[config.mk]
export PLATFORM = ihp-sg13g2
export DESIGN_NAME = apb_master_mc_flat
export DESIGN_NICKNAME = d
export VERILOG_FILES = /design/src/rtl/apb_master_mc_pkg.sv /design/src/rtl/apb_master_mc_if.sv /design/src/rtl/apb_master_mc_slv_decode.sv /design/src/rtl/apb_master_mc.sv /design/src/flat_wrapper.sv
export SDC_FILE = /design/constraint.sdc
export NUM_CORES = 1
export LEC_CHECK = 0
export BUFFER_PORTS_ARGS = -buffer_cell sg13g2_buf_2
export CORE_UTILIZATION = 45
export DETAILED_ROUTE_END_ITERATION = 8
export PLACE_DENSITY = 0.83
export SETUP_SLACK_MARGIN = 0.3
export SYNTH_ARGS = -nofsm -noshare
export SYNTH_HDL_FRONTEND = slang
export SYNTH_SLANG_ARGS = --single-unit
[constraint.sdc]
create_clock -name pclk -period 1.7 [get_ports pclk]
set_clock_uncertainty 0.1 [all_clocks]
set_input_delay 0.085 -clock pclk [delete_from_list [all_inputs] [get_ports pclk]]
set_output_delay 0.085 -clock pclk [all_outputs]
set_load 0.01 [all_outputs]
[src/rtl/apb_master_mc_pkg.sv]
// Purpose: shared types and helpers for the multi-slave APB4 master and its decoder.
// Latency: n/a (declarations only).
// Backpressure: n/a.
package apb_master_mc_pkg;

    // Master FSM states; DERR is the one-cycle slot for an out-of-range slave index.
    typedef enum logic [1:0] {
        ST_IDLE   = 2'd0,
        ST_SETUP  = 2'd1,
        ST_ACCESS = 2'd2,
        ST_DERR   = 2'd3
    } apb_state_e;

    // Byte-strobe width for a given data width.
    function automatic int apb_strb_w(input int data_w);
        return data_w / 8;
    endfunction

endpackage

[src/rtl/apb_master_mc_if.sv]
// Purpose: request/response port plus the N-slave APB bus of the master, as one bundle.
// Latency: n/a (wires only).
// Backpressure: req_ready from the master; the response side has none.
interface apb_master_mc_if
    import apb_master_mc_pkg::*;
#(
    parameter int ADDR_W  = 32,
    parameter int DATA_W  = 32,
    parameter int NUM_SLV = 2
);
    localparam int STRB_W = apb_strb_w(DATA_W);

    logic                        req_valid;
    logic                        req_ready;
    logic                        req_write;
    logic [ADDR_W-1:0]           req_addr;
    logic [DATA_W-1:0]           req_wdata;
    logic [STRB_W-1:0]           req_strb;
    logic                        rsp_valid;
    logic [DATA_W-1:0]           rsp_rdata;
    logic                        rsp_err;
    logic                        rsp_tmo;
    logic [NUM_SLV-1:0]          psel;
    logic                        penable;
    logic                        pwrite;
    logic [ADDR_W-1:0]           paddr;
    logic [DATA_W-1:0]           pwdata;
    logic [STRB_W-1:0]           pstrb;
    logic [NUM_SLV*DATA_W-1:0]   prdata;
    logic [NUM_SLV-1:0]          pready;
    logic [NUM_SLV-1:0]          pslverr;

    modport master (
        input  req_valid, req_write, req_addr, req_wdata, req_strb,
        input  prdata, pready, pslverr,
        output req_ready, rsp_valid, rsp_rdata, rsp_err, rsp_tmo,
        output psel, penable, pwrite, paddr, pwdata, pstrb
    );

    modport slave (
        output req_valid, req_write, req_addr, req_wdata, req_strb,
        output prdata, pready, pslverr,
        input  req_ready, rsp_valid, rsp_rdata, rsp_err, rsp_tmo,
        input  psel, penable, pwrite, paddr, pwdata, pstrb
    );

endinterface

[src/rtl/apb_master_mc_slv_decode.sv]
// Purpose: slave index -> one-hot PSEL vector plus out-of-range flag.
// Latency: combinational.
// Backpressure: none.
module apb_slv_decode
    import apb_master_mc_pkg::*;
#(
    parameter int NUM_SLV = 2,
    parameter int SEL_W   = 4
) (
    input  logic [SEL_W-1:0]   idx_i,
    output logic [NUM_SLV-1:0] sel_o,
    output logic               oor_o
);

    // One-hot select for in-range indices; an out-of-range index selects nobody.
    always_comb begin
        sel_o = '0;
        oor_o = (int'(idx_i) >= NUM_SLV);
        for (int i = 0; i < NUM_SLV; i++) begin
            sel_o[i] = (int'(idx_i) == i);
        end
    end

endmodule

[src/rtl/apb_master_mc.sv]
// Purpose: APB4 master for NUM_SLV slaves with address decode, PSTRB, PSLVERR and access timeout.
// Latency: accept -> SETUP -> ACCESS (>=1) -> registered rsp pulse; decode error answers 2 cycles after accept.
// Backpressure: req_ready only in IDLE or on the completing ACCESS cycle; rsp cannot be stalled.
module apb_master_mc
    import apb_master_mc_pkg::*;
#(
    parameter int ADDR_W  = 32,
    parameter int DATA_W  = 32,
    parameter int NUM_SLV = 2,
    parameter int SEL_LSB = 28,
    parameter int SEL_W   = 4,
    parameter int TIMEOUT = 255
) (
    input  logic                 pclk,
    input  logic                 prst,
    apb_master_mc_if.master      bus
);
    localparam int STRB_W   = apb_strb_w(DATA_W);
    localparam int CNT_W    = (TIMEOUT > 1) ? $clog2(TIMEOUT) : 1;
    localparam int TMO_LAST = (TIMEOUT > 0) ? TIMEOUT - 1 : 0;

    apb_state_e          state_q;
    logic [CNT_W-1:0]    cnt_q;
    logic [NUM_SLV-1:0]  psel_q;
    logic                penable_q;
    logic                pwrite_q;
    logic [ADDR_W-1:0]   paddr_q;
    logic [DATA_W-1:0]   pwdata_q;
    logic [STRB_W-1:0]   pstrb_q;
    logic                rsp_valid_q;
    logic [DATA_W-1:0]   rsp_rdata_q;
    logic                rsp_err_q;
    logic                rsp_tmo_q;

    logic [SEL_W-1:0]    req_idx;
    logic [NUM_SLV-1:0]  dec_sel;
    logic                dec_oor;
    logic [DATA_W-1:0]   prdata_sel;
    logic                pready_sel;
    logic                pslverr_sel;
    logic                tmo_hit;
    logic                done;
    logic                accept;

    assign req_idx = bus.req_addr[SEL_LSB +: SEL_W];

    apb_slv_decode #(
        .NUM_SLV (NUM_SLV),
        .SEL_W   (SEL_W)
    ) u_decode (
        .idx_i   (req_idx),
        .sel_o   (dec_sel),
        .oor_o   (dec_oor)
    );

    // Pick the active slave's return signals; psel_q is one-hot whenever it matters.
    always_comb begin
        prdata_sel  = '0;
        pready_sel  = 1'b0;
        pslverr_sel = 1'b0;
        for (int i = 0; i < NUM_SLV; i++) begin
            if (psel_q[i]) begin
                prdata_sel  = prdata_sel | bus.prdata[i*DATA_W +: DATA_W];
                pready_sel  = pready_sel | bus.pready[i];
                pslverr_sel = pslverr_sel | bus.pslverr[i];
            end
        end
    end

    // A slave answering on the last allowed cycle beats the timeout.
    assign tmo_hit = (TIMEOUT != 0) && (cnt_q == CNT_W'(TMO_LAST)) && !pready_sel;
    assign done    = (state_q == ST_ACCESS) && (pready_sel || tmo_hit);

    assign bus.req_ready = (state_q == ST_IDLE) || done;
    assign accept        = bus.req_valid && bus.req_ready;

    // Transfer FSM with registered APB and response outputs; a new accept overrides the return to IDLE.
    always_ff @(posedge pclk or negedge prst) begin
        if (!prst) begin
            state_q     <= ST_IDLE;
            cnt_q       <= '0;
            psel_q      <= '0;
            penable_q   <= 1'b0;
            pwrite_q    <= 1'b0;
            paddr_q     <= '0;
            pwdata_q    <= '0;
            pstrb_q     <= '0;
            rsp_valid_q <= 1'b0;
            rsp_rdata_q <= '0;
            rsp_err_q   <= 1'b0;
            rsp_tmo_q   <= 1'b0;
        end else begin
            rsp_valid_q <= 1'b0;
            rsp_rdata_q <= '0;
            rsp_err_q   <= 1'b0;
            rsp_tmo_q   <= 1'b0;
            case (state_q)
                ST_SETUP: begin
                    penable_q <= 1'b1;
                    cnt_q     <= '0;
                    state_q   <= ST_ACCESS;
                end
                ST_ACCESS: begin
                    if (done) begin
                        rsp_valid_q <= 1'b1;
                        if (pready_sel) begin
                            rsp_rdata_q <= pwrite_q ? '0 : prdata_sel;
                            rsp_err_q   <= pslverr_sel;
                        end else begin
                            rsp_err_q   <= 1'b1;
                            rsp_tmo_q   <= 1'b1;
                        end
                        psel_q    <= '0;
                        penable_q <= 1'b0;
                        state_q   <= ST_IDLE;
                    end else begin
                        cnt_q <= cnt_q + CNT_W'(1);
                    end
                end
                ST_DERR: begin
                    rsp_valid_q <= 1'b1;
                    rsp_err_q   <= 1'b1;
                    state_q     <= ST_IDLE;
                end
                default: begin
                end
            endcase
            if (accept) begin
                paddr_q   <= bus.req_addr;
                pwrite_q  <= bus.req_write;
                pwdata_q  <= bus.req_wdata;
                pstrb_q   <= bus.req_write ? bus.req_strb : '0;
                penable_q <= 1'b0;
                if (dec_oor) begin
                    psel_q  <= '0;
                    state_q <= ST_DERR;
                end else begin
                    psel_q  <= dec_sel;
                    state_q <= ST_SETUP;
                end
            end
        end
    end

    assign bus.psel      = psel_q;
    assign bus.penable   = penable_q;
    assign bus.pwrite    = pwrite_q;
    assign bus.paddr     = paddr_q;
    assign bus.pwdata    = pwdata_q;
    assign bus.pstrb     = pstrb_q;
    assign bus.rsp_valid = rsp_valid_q;
    assign bus.rsp_rdata = rsp_rdata_q;
    assign bus.rsp_err   = rsp_err_q;
    assign bus.rsp_tmo   = rsp_tmo_q;

endmodule

[src/flat_wrapper.sv]
// flat-port wrapper written by rule: the top's interface ports become plain ports
module apb_master_mc_flat import apb_master_mc_pkg::*;
#(
    parameter int ADDR_W  = 32,
    parameter int DATA_W  = 32,
    parameter int NUM_SLV = 2,
    parameter int SEL_LSB = 28,
    parameter int SEL_W   = 4,
    parameter int TIMEOUT = 255
)
  (pclk, prst, bus_req_valid, bus_req_write, bus_req_addr, bus_req_wdata, bus_req_strb, bus_prdata, bus_pready, bus_pslverr, bus_req_ready, bus_rsp_valid, bus_rsp_rdata, bus_rsp_err, bus_rsp_tmo, bus_psel, bus_penable, bus_pwrite, bus_paddr, bus_pwdata, bus_pstrb);
  apb_master_mc_if #(.ADDR_W(ADDR_W), .DATA_W(DATA_W), .NUM_SLV(NUM_SLV)) bus_i ();
  input  logic pclk;
  input  logic prst;
  input wire logic [$bits(bus_i.req_valid)-1:0] bus_req_valid;
  input wire logic [$bits(bus_i.req_write)-1:0] bus_req_write;
  input wire logic [$bits(bus_i.req_addr)-1:0] bus_req_addr;
  input wire logic [$bits(bus_i.req_wdata)-1:0] bus_req_wdata;
  input wire logic [$bits(bus_i.req_strb)-1:0] bus_req_strb;
  input wire logic [$bits(bus_i.prdata)-1:0] bus_prdata;
  input wire logic [$bits(bus_i.pready)-1:0] bus_pready;
  input wire logic [$bits(bus_i.pslverr)-1:0] bus_pslverr;
  output wire logic [$bits(bus_i.req_ready)-1:0] bus_req_ready;
  output wire logic [$bits(bus_i.rsp_valid)-1:0] bus_rsp_valid;
  output wire logic [$bits(bus_i.rsp_rdata)-1:0] bus_rsp_rdata;
  output wire logic [$bits(bus_i.rsp_err)-1:0] bus_rsp_err;
  output wire logic [$bits(bus_i.rsp_tmo)-1:0] bus_rsp_tmo;
  output wire logic [$bits(bus_i.psel)-1:0] bus_psel;
  output wire logic [$bits(bus_i.penable)-1:0] bus_penable;
  output wire logic [$bits(bus_i.pwrite)-1:0] bus_pwrite;
  output wire logic [$bits(bus_i.paddr)-1:0] bus_paddr;
  output wire logic [$bits(bus_i.pwdata)-1:0] bus_pwdata;
  output wire logic [$bits(bus_i.pstrb)-1:0] bus_pstrb;
  assign bus_i.req_valid = bus_req_valid;
  assign bus_i.req_write = bus_req_write;
  assign bus_i.req_addr = bus_req_addr;
  assign bus_i.req_wdata = bus_req_wdata;
  assign bus_i.req_strb = bus_req_strb;
  assign bus_i.prdata = bus_prdata;
  assign bus_i.pready = bus_pready;
  assign bus_i.pslverr = bus_pslverr;
  assign bus_req_ready = bus_i.req_ready;
  assign bus_rsp_valid = bus_i.rsp_valid;
  assign bus_rsp_rdata = bus_i.rsp_rdata;
  assign bus_rsp_err = bus_i.rsp_err;
  assign bus_rsp_tmo = bus_i.rsp_tmo;
  assign bus_psel = bus_i.psel;
  assign bus_penable = bus_i.penable;
  assign bus_pwrite = bus_i.pwrite;
  assign bus_paddr = bus_i.paddr;
  assign bus_pwdata = bus_i.pwdata;
  assign bus_pstrb = bus_i.pstrb;
  apb_master_mc #(.ADDR_W(ADDR_W), .DATA_W(DATA_W), .NUM_SLV(NUM_SLV), .SEL_LSB(SEL_LSB), .SEL_W(SEL_W), .TIMEOUT(TIMEOUT)) u_core (.pclk(pclk), .prst(prst), .bus(bus_i));
endmodule
## Yosys cells after proc, flatten, opt, wreduce, memory -nomap -nowiden

Cells that the tools add are included.

| operators by class | value |
|---|---|
| magnitude comparators | 1 |
| reduce and logical (&&, ||, !) cells | 17 |
| add/subtract/negate cells | 1 |
| muxes and demuxes | 31 |
| bitwise logic cells | 3 |
| eq/ne operators | 7 |

Operator list:

| kind | count |
|---|---|
| 32-bit 2-to-1 mux | 6 |
| 32-bit OR | 1 |
| 8-bit one-hot mux with 2 select lines | 1 |
| 1-bit 2-to-1 mux | 12 |
| 2-bit 2-to-1 mux | 6 |
| 8-bit by 1-bit adder with 8-bit output, second input constant | 1 |
| 8-bit == test, second input constant | 1 |
| 8-bit 2-to-1 mux | 1 |
| 2-bit AND reduction | 4 |
| 1-bit one-hot mux with 2 select lines | 3 |
| 2-bit one-hot mux with 3 select lines | 1 |
| 2-bit nonzero test | 3 |
| 2-bit == test, second input constant | 2 |
| 4-bit by 2-bit == test with 1-bit output, second input constant | 1 |
| 4-bit by 2-bit greater-or-equal comparator with 1-bit output, second input constant | 1 |
| 4-bit zero test | 1 |
| 4-bit 2-to-1 mux | 1 |
| 4-bit nonzero test | 1 |
| 1-bit logical AND | 3 |
| 3-bit by 1-bit != test with 1-bit output, second input constant | 1 |
| 3-bit nonzero test | 1 |
| 2-bit by 1-bit == test with 1-bit output, second input constant | 1 |
| 2-bit zero test | 1 |
| 1-bit logical OR | 2 |
| other kinds (3) | 4 |

| storage, ports and cells | value |
|---|---|
| input port bits | 140 |
| flip-flop bits (word level) | 117 |

## Longest topological paths before layout

Gate-level depths: netlist (run 1).

| depth | value |
|---|---|
| depth in word-level cells | 11 |
| gate-level depth with buffers | 7 |
| gate-level depth less buffers | 4 |

## Hierarchy

Synthesis (run 1) repeated with hierarchy kept, for this count alone.

| unflattened totals | value |
|---|---|
| cells, all modules | 377 |
| area, all modules | 9012.6 sq um |

By module, submodules not included:

| module | area an instance (sq um) | instances | cells an instance | sequential area each (sq um) |
|---|---|---|---|---|
| apb_master_mc | 8972.7 | 1 | 373 | 5731.7 |
| apb_slv_decode | 39.9 | 1 | 4 | 0.0 |

## Worst setup path after synthesis (run 1)

OpenSTA, ideal clock, no wires.

| timing path | value |
|---|---|
| path kind | reg2reg |
| start point | register u_core.psel_q[1], in the netlist u_core.bus.psel[1] |
| end point | register u_core.pwrite_q, in the netlist u_core.bus.pwrite |
| arrival | 1.026 ns |
| library setup time | 0.122 ns |
| path buffers | 3 |
| setup slack | 0.453 ns |
| cell stages (with the launch flop) | 8 |
| data required time | 1.478 ns |
| clock period less this slack | 1.247 ns |
| cell sequence | dfrbpq_1 buf_4 a22oi_1 nand2_1 o21ai_1 buf_4 buf_8 mux2_1 |

| between the ends | value |
|---|---|
| cells in the longest elaborated chain, start to end | 7 |

Ends and longest elaborated chain:

| element | line | text |
|---|---|---|
| start: declaration | apb_master_mc.sv:24 | `logic [NUM_SLV-1:0] psel_q;` |
| start signal: assignment | apb_master_mc.sv:138 | `psel_q <= dec_sel;` |
| 1-bit 2-to-1 mux (*) | apb_master_mc.sv:62 | `if (psel_q[i]) begin` |
| 1-bit zero test | apb_master_mc.sv:71 | `assign tmo_hit = (TIMEOUT != 0) && (cnt_q == CNT_W'(TMO_LAST)) && !pready_sel;` |
| 1-bit logical AND | apb_master_mc.sv:71 |  |
| 1-bit logical OR (*) | apb_master_mc.sv:72 | `assign done = (state_q == ST_ACCESS) && (pready_sel \|\| tmo_hit);` |
| 1-bit logical AND (*) | apb_master_mc.sv:72 |  |
| 1-bit logical OR (*) | apb_master_mc.sv:74 | `assign bus.req_ready = (state_q == ST_IDLE) \|\| done;` |
| 1-bit logical AND (*) | apb_master_mc.sv:75 | `assign accept = bus.req_valid && bus.req_ready;` |
| end signal: assignment | apb_master_mc.sv:130 | `pwrite_q <= bus.req_write;` |
| end: declaration | apb_master_mc.sv:26 | `logic pwrite_q;` |

Every way passes the cells marked *; elsewhere a longest branch is shown, timed or not.
A chain may end at the register's enable or synchronous reset.

## Final worst setup path (run 1)

| timing path | value |
|---|---|
| start point | register u_core.cnt_q[4] |
| end point | register u_core.pstrb_q[3], in the netlist u_core.bus.pstrb[3] |

| between the ends | value |
|---|---|
| cells in the longest elaborated chain, start to end | 6 |

Ends and longest elaborated chain:

| element | line | text |
|---|---|---|
| start: declaration | apb_master_mc.sv:23 | `logic [CNT_W-1:0] cnt_q;` |
| start signal: assignment | apb_master_mc.sv:117 | `cnt_q <= cnt_q + CNT_W'(1);` |
| 8-bit == test | apb_master_mc.sv:71 |  |
| 1-bit logical AND | apb_master_mc.sv:71 |  |
| 1-bit logical OR | apb_master_mc.sv:72 |  |
| 1-bit logical AND | apb_master_mc.sv:72 |  |
| 1-bit logical OR | apb_master_mc.sv:74 |  |
| 1-bit logical AND | apb_master_mc.sv:75 |  |
| end signal: assignment | apb_master_mc.sv:132 | `pstrb_q <= bus.req_write ? bus.req_strb : '0;` |
| end: declaration | apb_master_mc.sv:29 | `logic [STRB_W-1:0] pstrb_q;` |

Every way passes these cells.

==> results_dict.tcl, run 1 <==
set metrics [dict create \
    status "finished with violations" \
    failed_checks "max-fanout violations" \
    postSynthRegisterBits 117 \
    pin_count 248 \
    syn_inst 356 \
    critical_path.most_common_cell "buf_2" \
    die-height_um 173.8 \
    area_share_of_the_largest_cell_type_after_synthesis_pct 66.14 \
    holdCritPathClass "in -> reg" \
    cell_pwr_density_nw_per_um2 793.4 \
    drive_above_1_share_pct 39.43 \
    insertedDiodeCount 0 \
    detailed_route_drc_error_count 0 \
    ff_latch_area_um2 5743 \
    power.share.sequential_pct 48.0 \
    synth_simple_gate_area_share_pct 8.312 \
    die_w_um 173.8 \
    timing.critical_path.from_type "flip-flop" \
    slew_violations 0 \
    timing.final.crit_share_pct 81.95 \
    hold_path_startpoint "bus_pready[1]" \
    worstPathMaxFanout 4 \
    timing.final.hold_violations 0 \
    synthFlopType "dfrbpq_1" \
    cpMaxStageDelayCell "and4_2" \
    layout.filler_cells 639 \
    synth_nets 496 \
    cp_slowest_stage_delay_ns 0.20 \
    finalPower_mw 11.43 \
    wl_per_cell_um 36.48 \
    clk_transition_reported_paths_ns 0.04 \
    fin_setup_tns_ns 0 \
    setup-violations-final 0 \
    top_layer_used "Metal5" \
    worst-endpoint-required_ns 1.90 \
    postSynthAreaPerCell_um2 24.35 \
    timing.fmax_mhz 717.8 \
    grt_max_degree 17 \
    timing.max_slew.rel_slack_pct 87.77 \
    place.gp.congestion 0.6012 \
    synth_compound_gate_area_share_pct 6.015 \
    crit_path_cell_trace "and4_1 -> and4_2 -> o21ai_1 -> buf_2 -> buf_1 -> buf_2 -> buf_2 -> mux2_1" \
    routed_via_density 6.190 \
    grt_pass1_vias 4972 \
    finish.net_count 973 \
    timing.critical_path.depth 8 \
    clock_sink_count 117 \
    syn-cell-area_um2 8667 \
    metal4_wirelength_mm 2.863 \
    cts_tree "done" \
    seq_total_area_yosys_pct 66.14 \
    internal_power_mw 8.492 \
    worstPathArrival_ns 1.59 \
    grt_setup_unrepaired "yes" \
    wirelength_mm 30.72 \
    ys_top_cells_by_area "dfrbpq_1 66%, mux2_1 15%, a22oi_1 4.1%" \
    yosys.area.top_type "dfrbpq_1" \
    synth_cell_types 25 \
    net_switching_share_of_the_total_power_pct 25.72 \
    path_delay_family "buffers and inverters" \
    track_usage_pct 13.05 \
    switchingPower_mw 2.941 \
    hold_depth 5 \
    irDropWorstVdd_v 0.01240 \
    synth_warnings 1 \
    worst-path-buf-inv 4 \
    max-cap-violations 0 \
    num_vias 5212 \
    area_of_the_die_um2 30200 \
    synthXorXnorAreaFrac_pct 0.3350 \
    grt.overflow.total 0 \
    clock-root-buffer "buf_4" \
    iteration_0_drc_markers 420 \
    count_of_standard_cell_rows 36 \
    power.share.clock_pct 20.9 \
    syn_to_final_growth_pct 66.26 \
    numCtsBuffers 49 \
    worst-slew-pin-transition_ns 0.3066 \
    power.share.combinational_pct 31.1 \
    grt_antenna_before_repair 0 \
    criticalPathCategory "reg -> reg" \
    pins_over_their_fanout_limit 1 \
    ctsLongestPathBuffers 3 \
    synth_comb_area_leader "multiplexers" \
    numPortBuffers 247 \
    nWellTaps 0 \
    synth.area.mux_share_pct 15.07 \
    worstSetupStartpoint "u_core.cnt_q[4]" \
    route.layer.metal2.wl_mm 17.63 \
    ff2ff_path_depth 8 \
    worst_setup_path_end_kind "flip-flop" \
    rr_startpoint "u_core.cnt_q[4]" \
    drt_pre_antenna_iters 5 \
    final_antenna_net_count 0 \
    core_region_area_um2 18810 \
    initial_core_util_pct 46.07 \
    total_number_of_h_tree_levels 5 \
    grt_first_pass_wirelength_mm 42.65 \
    place.detailed.hpwl_mm 17.35 \
    metal3RoutedLength_mm 10.19 \
    insertion_delay_ns 0.42 \
    multiInputGateArea_um2 2593 \
    power_leakage_nw 443.1 \
    finalCriticalPeriod_ns 1.393 \
]
## cells by family after synthesis
family          after synthesis
compound gates               48
xor+xnor                      2
buf+inv                      33
flops                       117
mux                          72
simple gates                 84
## metal layers
| layer | track usage, % | up-vias |
|---|---|---|
| Metal1 | - | 2325 |
| Metal2 | 38.11 | 2564 |
| Metal3 | 14.95 | 319 |
| Metal4 | 2.344 | 4 |
| Metal5 | 0 | - |
## synth_stat cells (all sizes together), types with 4 or more instances
| cell | number |
|---|---|
| a22oi | 33 |
| and2 | 7 |
| and3 | 4 |
| buf | 23 |
| dfrbpq | 117 |
| inv | 10 |
| mux2 | 72 |
| nand2 | 5 |
| nand3 | 8 |
| nand4 | 4 |
| nor2 | 43 |
| o21ai | 6 |
## layout make-up
type                       instances  area share (%)
sequential                       117           39.85
clock inverter                    11          0.4155
clock buffer                      49           5.943
timing repair buffer             449           35.42
multi-input combinational        206           17.99
inverter                          10          0.3777
## flip-flops by register name (all words and copies together) (netlist names), 2 cells and up
signal,cells
u_core.bus.rsp_rdata,32
u_core.bus.psel,2
u_core.cnt_q,8
u_core.bus.pstrb,4
u_core.state_q,2
u_core.bus.paddr,32
u_core.bus.pwdata,32
## worst reg2reg max path, stage by stage, from the launching register on
cell,delay (ns)
dfrbpq_2,0.19
and4_1,0.17
and4_2,0.20
o21ai_1,0.07
buf_2,0.11
buf_1,0.07
buf_2,0.09
buf_2,0.11
mux2_1,0.16
## per-stage QoR
step | cells | instance area, µm² | hold slack [ns] | util [%] | setup WS, ns
floorplan | 356 | 8667 | 0.08201 | - | 0.4525
global placement | 632 | 11000 | 0.1770 | 58.49 | 0.2298
detailed placement | 632 | 11000 | 0.1777 | 58.49 | 0.1584
CTS | 839 | 14310 | 0.005531 | 76.06 | 0.2692
global route | 842 | 14410 | 0.06135 | 76.60 | 0.2343
finish | 842 | 14410 | 0.03377 | 76.60 | 0.3069
## path summary, 6_finish.rpt
| kind | endpoint | slack [ns] |
|---|---|---|
| setup / recovery | u_core.bus.pstrb[3] | 0.31 |
| hold / removal | u_core.bus.penable | 0.03 |
| setup reg to reg | u_core.bus.pstrb[3] | 0.31 |
| hold reg to reg | u_core.cnt_q[4] | 0.19 |
| max in group asynchronous | u_core.bus.pwdata[8] | 0.66 |
| min in group asynchronous | u_core.bus.pwrite | 0.19 |
## power by group through the flow
stage / Sequential [mW] / Combinational (mW) / Clock [mW]
after CTS: 5.44 / 3.29 / 2.30
after floorplan: 5.53 / 1.46 / 0
after global routing: 5.55 / 3.77 / 2.54
final: 5.49 / 3.55 / 2.39
after detailed placement: 5.46 / 2.71 / 0
after global placement: 5.42 / 2.60 / 0
## placed cells by master, fill, tap and decap left out, drive strengths merged
cell / netlist / routed
xnor2: 1 / 1
nand3b: 2 / 2
and3: 4 / 4
a21o: 3 / 3
mux2: 72 / 72
buf: 23 / 360
a22oi: 33 / 33
nor2: 43 / 43
nand4: 4 / 4
inv: 10 / 21
a221oi: 3 / 3
nand3: 8 / 8
o21ai: 6 / 6
nor2b: 3 / 3
nor3: 3 / 3
xor2: 1 / 1
dlygate4sd3: 0 / 138
nand2b: 2 / 2
a21oi: 3 / 3
and4: 2 / 2
nand2: 5 / 5
dfrbpq: 117 / 117
and2: 7 / 7
or4: 1 / 1
## repair_timing
| action | 4_1_cts | 5_1_grt |
|---|---|---|
| hold buffers | 138 | 0 |
| pin swaps | 4 | 2 |
| gates resized for setup | 22 | 20 |
| setup endpoints to repair | 62 | 71 |
| setup buffers | 9 | 3 |
| endpoints found under the hold margin | 121 | 0 |
(Power assumes the default switching activity.)
==> inputs of run 2 (changes only) <==
Clock period 1.7 ns to 1.4 ns, I/O delays scaled along.
==> results_dict.tcl, run 2 (synthesized netlist as in run 1, its figures left out) <==
set metrics [dict create \
    cell_pwr_density_nw_per_um2 948.4 \
    worst-slew-pin-transition_ns 0.2758 \
    timing.final.crit_share_pct 96.93 \
    setup-violations-final 0 \
    crit_path_cell_trace "and4_1 -> and4_1 -> o21ai_1 -> buf_8 -> buf_16 -> buf_16 -> mux2_1" \
    clock_sink_count 117 \
    grt_antenna_before_repair 0 \
    finalCriticalPeriod_ns 1.357 \
    insertedDiodeCount 0 \
    total_number_of_h_tree_levels 5 \
    slew_violations 0 \
    wirelength_mm 34.77 \
    syn_to_final_growth_pct 85.03 \
    insertion_delay_ns 0.42 \
    timing.max_slew.rel_slack_pct 89.00 \
    grt_pass1_vias 5421 \
    worst-path-buf-inv 3 \
    failed_checks "max-fanout violations" \
    hold_depth 6 \
    worst_setup_path_end_kind "flip-flop" \
    place.detailed.hpwl_mm 16.90 \
    pins_over_their_fanout_limit 1 \
    rr_endpoint "u_core.bus.paddr[22]" \
    grt_setup_unrepaired "yes" \
    most_frequent_standard_cell_in_the_layout_excluding_fill_and_tap_cells "buf_2" \
    whs_endpoint "u_core.bus.psel[1]" \
    cts_tree "done" \
    layout.cells.most_common_list "260 x buf_2, 137 x dlygate4sd3_1, 110 x dfrbpq_1" \
    pin_count 248 \
    area_of_the_die_um2 30200 \
    status "finished with violations" \
    final_antenna_net_count 0 \
    fin_area_um2 16040 \
    layout.filler_cells 497 \
    timing.fmax_mhz 736.9 \
    initial_core_util_pct 46.07 \
    criticalPathCategory "reg -> reg" \
    finish.net_count 1014 \
    clk_transition_reported_paths_ns 0.04 \
    num_vias 5547 \
    fin_setup_tns_ns 0 \
    drive_above_1_share_pct 46.61 \
    timing.critical_path.from_type "flip-flop" \
    numCtsBuffers 49 \
    routed_via_density 6.275 \
    iteration_0_drc_markers 513 \
    nWellTaps 0 \
    die_w_um 173.8 \
    r2r_slack_ns 0.04 \
    worstPathArrival_ns 1.55 \
    worst-endpoint-required_ns 1.59 \
    drt_pre_antenna_iters 5 \
    die-height_um 173.8 \
    wl_per_cell_um 39.33 \
    holdCritPathClass "in -> reg" \
    place.gp.congestion 0.6142 \
    worstPathMaxFanout 8 \
    clock-root-buffer "buf_4" \
    grt_first_pass_wirelength_mm 47.10 \
    path_delay_family "simple AND/OR/NAND/NOR gates" \
    grt_max_degree 17 \
    cp_slowest_stage_delay_ns 0.20 \
    max-cap-violations 0 \
    numPortBuffers 247 \
    finalPower_mw 15.21 \
    count_of_standard_cell_rows 36 \
    grt.overflow.total 0 \
    ff2ff_path_depth 7 \
    rr_startpoint "u_core.cnt_q[3]" \
    detailed_route_drc_error_count 0 \
    power_leakage_nw 387.1 \
    ctsLongestPathBuffers 3 \
    core_region_area_um2 18810 \
    cpMaxStageDelayCell "dfrbpq_2" \
    placement.cell_area_um2 11180 \
    irDropWorstVdd_v 0.01993 \
    hold_path_startpoint "bus_pready[1]" \
    timing.final.hold_violations 0 \
    track_usage_pct 14.40 \
]
## run 2: changes by cell type in the layout (fill, tap and decap cells not counted), sizes merged
cell | previous run | this run
dlygate4sd3 | 138 | 137
buf | 360 | 403
## run 2: worst max-delay path by stage
stage | depth (start not counted) | slack [ns] | endpoint | start
3_5_place_dp | 7 | 0.006 | u_core.bus.pwdata[10] | u_core.cnt_q[4]
5_1_grt | 5 | -0.01 | bus_req_ready | u_core.cnt_q[5]
4_1_cts | 5 | 0.07 | bus_req_ready | u_core.cnt_q[5]
2_1_floorplan | 7 | 0.17 | u_core.bus.paddr[15] | u_core.bus.psel[0]
3_3_place_gp | 7 | 0.04 | u_core.bus.pwdata[5] | u_core.cnt_q[4]
6_report | 7 | 0.04 | u_core.bus.paddr[22] | u_core.cnt_q[3]
## run 2: repair_timing
| action | in CTS | in global routing |
|---|---|---|
| resized for setup | 118 | 47 |
| gates cloned | 0 | 0 |
| pin swaps | 32 | 18 |
| endpoints found under the hold margin | 126 | 0 |
| setup buffers | 35 | 8 |
| hold buffers | 137 | 0 |
| endpoints found under the setup margin | 112 | 120 |
## run 2: tightest hold or removal path, cell delays in order
cell	delay, ns
buf_2	0.06
a22oi_1	0.10
nand2_2	0.07
nor2_2	0.05
buf_1	0.10
o21ai_1	0.09
## run 2: area by class of cell
type / count / area (µm²) / share of cell area, %
sequential: 117 / 5744 / 35.82
inverter: 10 / 56.25 / 0.3507
multi-input combinational: 206 / 2727 / 17.00
clock buffer: 50 / 863.7 / 5.385
timing repair buffer: 490 / 6586 / 41.07
clock inverter: 11 / 59.88 / 0.3733
## run 2: where the power goes
part / switching (mW) / internal (mW)
logic: 2.28 / 3.33
registers: 0.522 / 6.14
clock network: 1.21 / 1.73
total: 4.01 / 11.2
## run 2: layer usage
metal / wire, µm / vias up / GRT usage, %
Metal1: - / 2404 / -
Metal2: 18190 / 2709 / 39.67
Metal3: 12640 / 428 / 18.30
Metal4: 3913 / 6 / 2.583
Metal5: 24 / - / 0
## run 2: per-stage QoR
step	hold WS [ns]	worst slack, ns	std cells	utilization [%]
3_5_place_dp	0.1627	0.005813	643	59.43
6_report	0.09221	0.04293	884	85.25
2_1_floorplan	0.06701	0.1721	356	-
3_3_place_gp	0.1628	0.03780	643	59.43
4_1_cts	0.007788	0.06994	876	83.10
5_1_grt	0.07950	-0.01228	884	85.25
==> inputs of run 3 (changes only) <==
Settings changed: ABC_AREA set to 1, PLACE_DENSITY 0.83 to 0.82.
==> results_dict.tcl, run 3 <==
set metrics [dict create \
    ctsLongestPathBuffers 3 \
    area_share_of_the_largest_cell_type_after_synthesis_pct 62.84 \
    worst_setup_path_end_kind "flip-flop" \
    power.share.clock_pct 30.4 \
    setup-violations-final 0 \
    worst-path-buf-inv 6 \
    grt_setup_unrepaired "yes" \
    drive_above_1_share_pct 40.00 \
    grt_pass1_vias 6064 \
    numPortBuffers 247 \
    net_switching_share_of_the_total_power_pct 25.57 \
    clock_sink_count 117 \
    timing.critical_path.from_type "flip-flop" \
    finish.net_count 1201 \
    most_frequent_standard_cell_in_the_layout_excluding_fill_and_tap_cells "buf_2" \
    cell_pwr_density_nw_per_um2 933.3 \
    finalCriticalPeriod_ns 1.371 \
    layout.cells.most_common_list "260 x buf_2, 141 x dlygate4sd3_1, 125 x nand2_1" \
    num_vias 6337 \
    die_w_um 177.4 \
    synth_warnings 1 \
    drt_pre_antenna_iters 5 \
    synthFlopType "dfrbpq_1" \
    cp_slowest_stage_delay_ns 0.19 \
    crit_path_cell_trace "nand2_2 -> nand2_2 -> inv_2 -> nand3_1 -> nand3_1 -> buf_4 -> buf_16 -> buf_16 -> buf_1 -> buf_8 -> nand2_1 -> o21ai_1" \
    failed_checks "max-fanout violations" \
    final_antenna_net_count 0 \
    synth_nets 674 \
    worstPathMaxFanout 6 \
    ys_top_cells_by_area "dfrbpq_1 63%, nand2_1 13%, o21ai_1 7.2%" \
    power_leakage_nw 412.3 \
    postLayoutCoreUtil_pct 86.20 \
    slew_violations 0 \
    count_of_standard_cell_rows 37 \
    postSynthRegisterBits 117 \
    postSynthAreaPerCell_um2 17.08 \
    syn_inst 534 \
    insertion_delay_ns 0.35 \
    clk_transition_reported_paths_ns 0.03 \
    criticalPathCategory "reg -> reg" \
    yosys.area.top_type "dfrbpq_1" \
    track_usage_pct 13.84 \
    insertedDiodeCount 0 \
    synth_common_cells "161 x nand2_1, 117 x dfrbpq_1, 76 x inv_1, 72 x o21ai_1, 38 x a21oi_1" \
    cts_tree "done" \
    syn_to_final_growth_pct 87.81 \
    pin_count 248 \
    path_delay_family "buffers and inverters" \
    area_of_the_die_um2 31460 \
    post-synth-top-count-cell "nand2_1" \
    holdCritPathClass "in -> reg" \
    iteration_0_drc_markers 613 \
    cpMaxStageDelayCell "dfrbpq_2" \
    worst-slew-pin-transition_ns 0.2490 \
    grt.overflow.total 0 \
    max-cap-violations 0 \
    die-height_um 177.4 \
    initial_core_util_pct 45.90 \
    timing.final.hold_violations 0 \
    timing.max_slew.rel_slack_pct 90.07 \
    grt_max_degree 17 \
    seq_total_area_yosys_pct 62.84 \
    fin_hold_ws_ns 0.06895 \
    power.share.combinational_pct 28.8 \
    power.share.sequential_pct 40.7 \
    place.detailed.hpwl_mm 17.27 \
    wl_per_cell_um 34.03 \
    grt_antenna_before_repair 0 \
    worst-endpoint-required_ns 1.52 \
    ff_latch_area_um2 5750 \
    multiInputGateArea_um2 2729 \
    syn-cell-area_um2 9121 \
    total_number_of_h_tree_levels 5 \
    irDropWorstVdd_v 0.02893 \
    core_region_area_um2 19870 \
    pins_over_their_fanout_limit 1 \
    grt_first_pass_wirelength_mm 47.91 \
    wirelength_mm 36.42 \
    detailed_route_drc_error_count 0 \
    timing.final.crit_share_pct 97.93 \
    layout.filler_cells 499 \
    internal_power_mw 11.90 \
    nWellTaps 0 \
    timing.fmax_mhz 729.3 \
    synth_cell_types 20 \
    clock-root-buffer "buf_8" \
    status "finished with violations" \
    worstPathArrival_ns 1.49 \
    switchingPower_mw 4.088 \
    routed_via_density 5.922 \
    place.gp.congestion 0.5877 \
    numCtsBuffers 49 \
]
run 3: cell count changes in the layout (fill, tap and decap cells not counted), moves of 33 or more:
cell / before / now
a22oi_1: 33 / 0
buf_4: 38 / 4
inv_1: 20 / 84
mux2_1: 72 / 0
nand2_1: 3 / 125
nand2_2: 2 / 41
o21ai_1: 6 / 72
run 3: routing by layer:
| metal | share of wire (%) | wire, µm | global-route usage (%) |
|---|---|---|---|
| Metal4 | 9.8 | 3565 | 2.399 |
| Metal3 | 39 | 14090 | 19.17 |
| Metal5 | 0.052 | 19 | 0 |
| Metal2 | 51 | 18740 | 35.94 |
run 3: power by group through the flow:
stage / clock network, mW / logic [mW] / registers, mW
floorplan: 0 / 1.22 / 6.52
global placement: 0 / 2.44 / 6.40
detailed placement: 0 / 2.52 / 6.40
CTS: 4.77 / 3.81 / 6.40
global route: 5.05 / 4.85 / 6.58
finish: 4.86 / 4.61 / 6.51
run 3: cells by family (layout without fill, tap and decap cells):
| logic type | Yosys count | after routing | share of synthesized area, % |
|---|---|---|---|
| xor gates and xnor gates | 1 | 1 | 0.1591 |
| AOI/OAI and AO/OA | 111 | 111 | 11.10 |
| and+or+nand+nor | 199 | 199 | 16.57 |
| DFF | 117 | 117 | 62.84 |
| buffers and inverters | 106 | 642 | 9.330 |
run 3: what timing repair did:
item	in CTS	in global routing
gates resized for setup	118	71
hold buffers	140	1
pin swaps	15	30
endpoints found under the hold margin	109	1
setup buffers	27	22
setup endpoints to repair	114	105
cloned	0	0
run 3: layout make-up:
| type | count | area share [%] |
|---|---|---|
| clock buffer | 49 | 8.781 |
| clock inverter | 11 | 0.3495 |
| inverter | 78 | 2.574 |
| multi-input combinational | 311 | 15.93 |
| sequential | 117 | 33.57 |
| timing repair buffer | 504 | 38.80 |
run 3: through the flow:
stage	area (µm²)	instances	power [mW]	TNS [ns]	setup slack [ns]
after detailed placement	11470	820	8.916	0	0.002268
after floorplan	9146	534	7.734	0	0.2889
after global routing	17130	1070	16.48	-0.1161	-0.03384
after global placement	11470	820	8.838	0	0.07035
final	17130	1070	15.99	0	0.02891
after CTS	16550	1047	14.98	0	0.1600
run 3: worst min-delay path, delay by kind of cell:
family	cells	cell delay [ns]
buffers and inverters	2	0.19
AND/OR/NAND/NOR	3	0.19
AO/OA/AOI/OAI	1	0.04
run 3: worst paths after layout:
path                                 startpoint                       end  slack (ns)  cells past startpoint
setup / recovery             u_core.bus.psel[1]      u_core.bus.paddr[22]        0.03                     12
hold / removal                    bus_pready[0]  u_core.bus.rsp_rdata[14]        0.07                      6
setup reg to reg             u_core.bus.psel[1]      u_core.bus.paddr[22]        0.03                     12
hold reg to reg            u_core.bus.pwdata[4]      u_core.bus.pwdata[4]        0.18                      2
max in group asynchronous                  prst      u_core.bus.paddr[10]        0.39                      4
min in group asynchronous                  prst       u_core.bus.pstrb[1]        0.21                      2
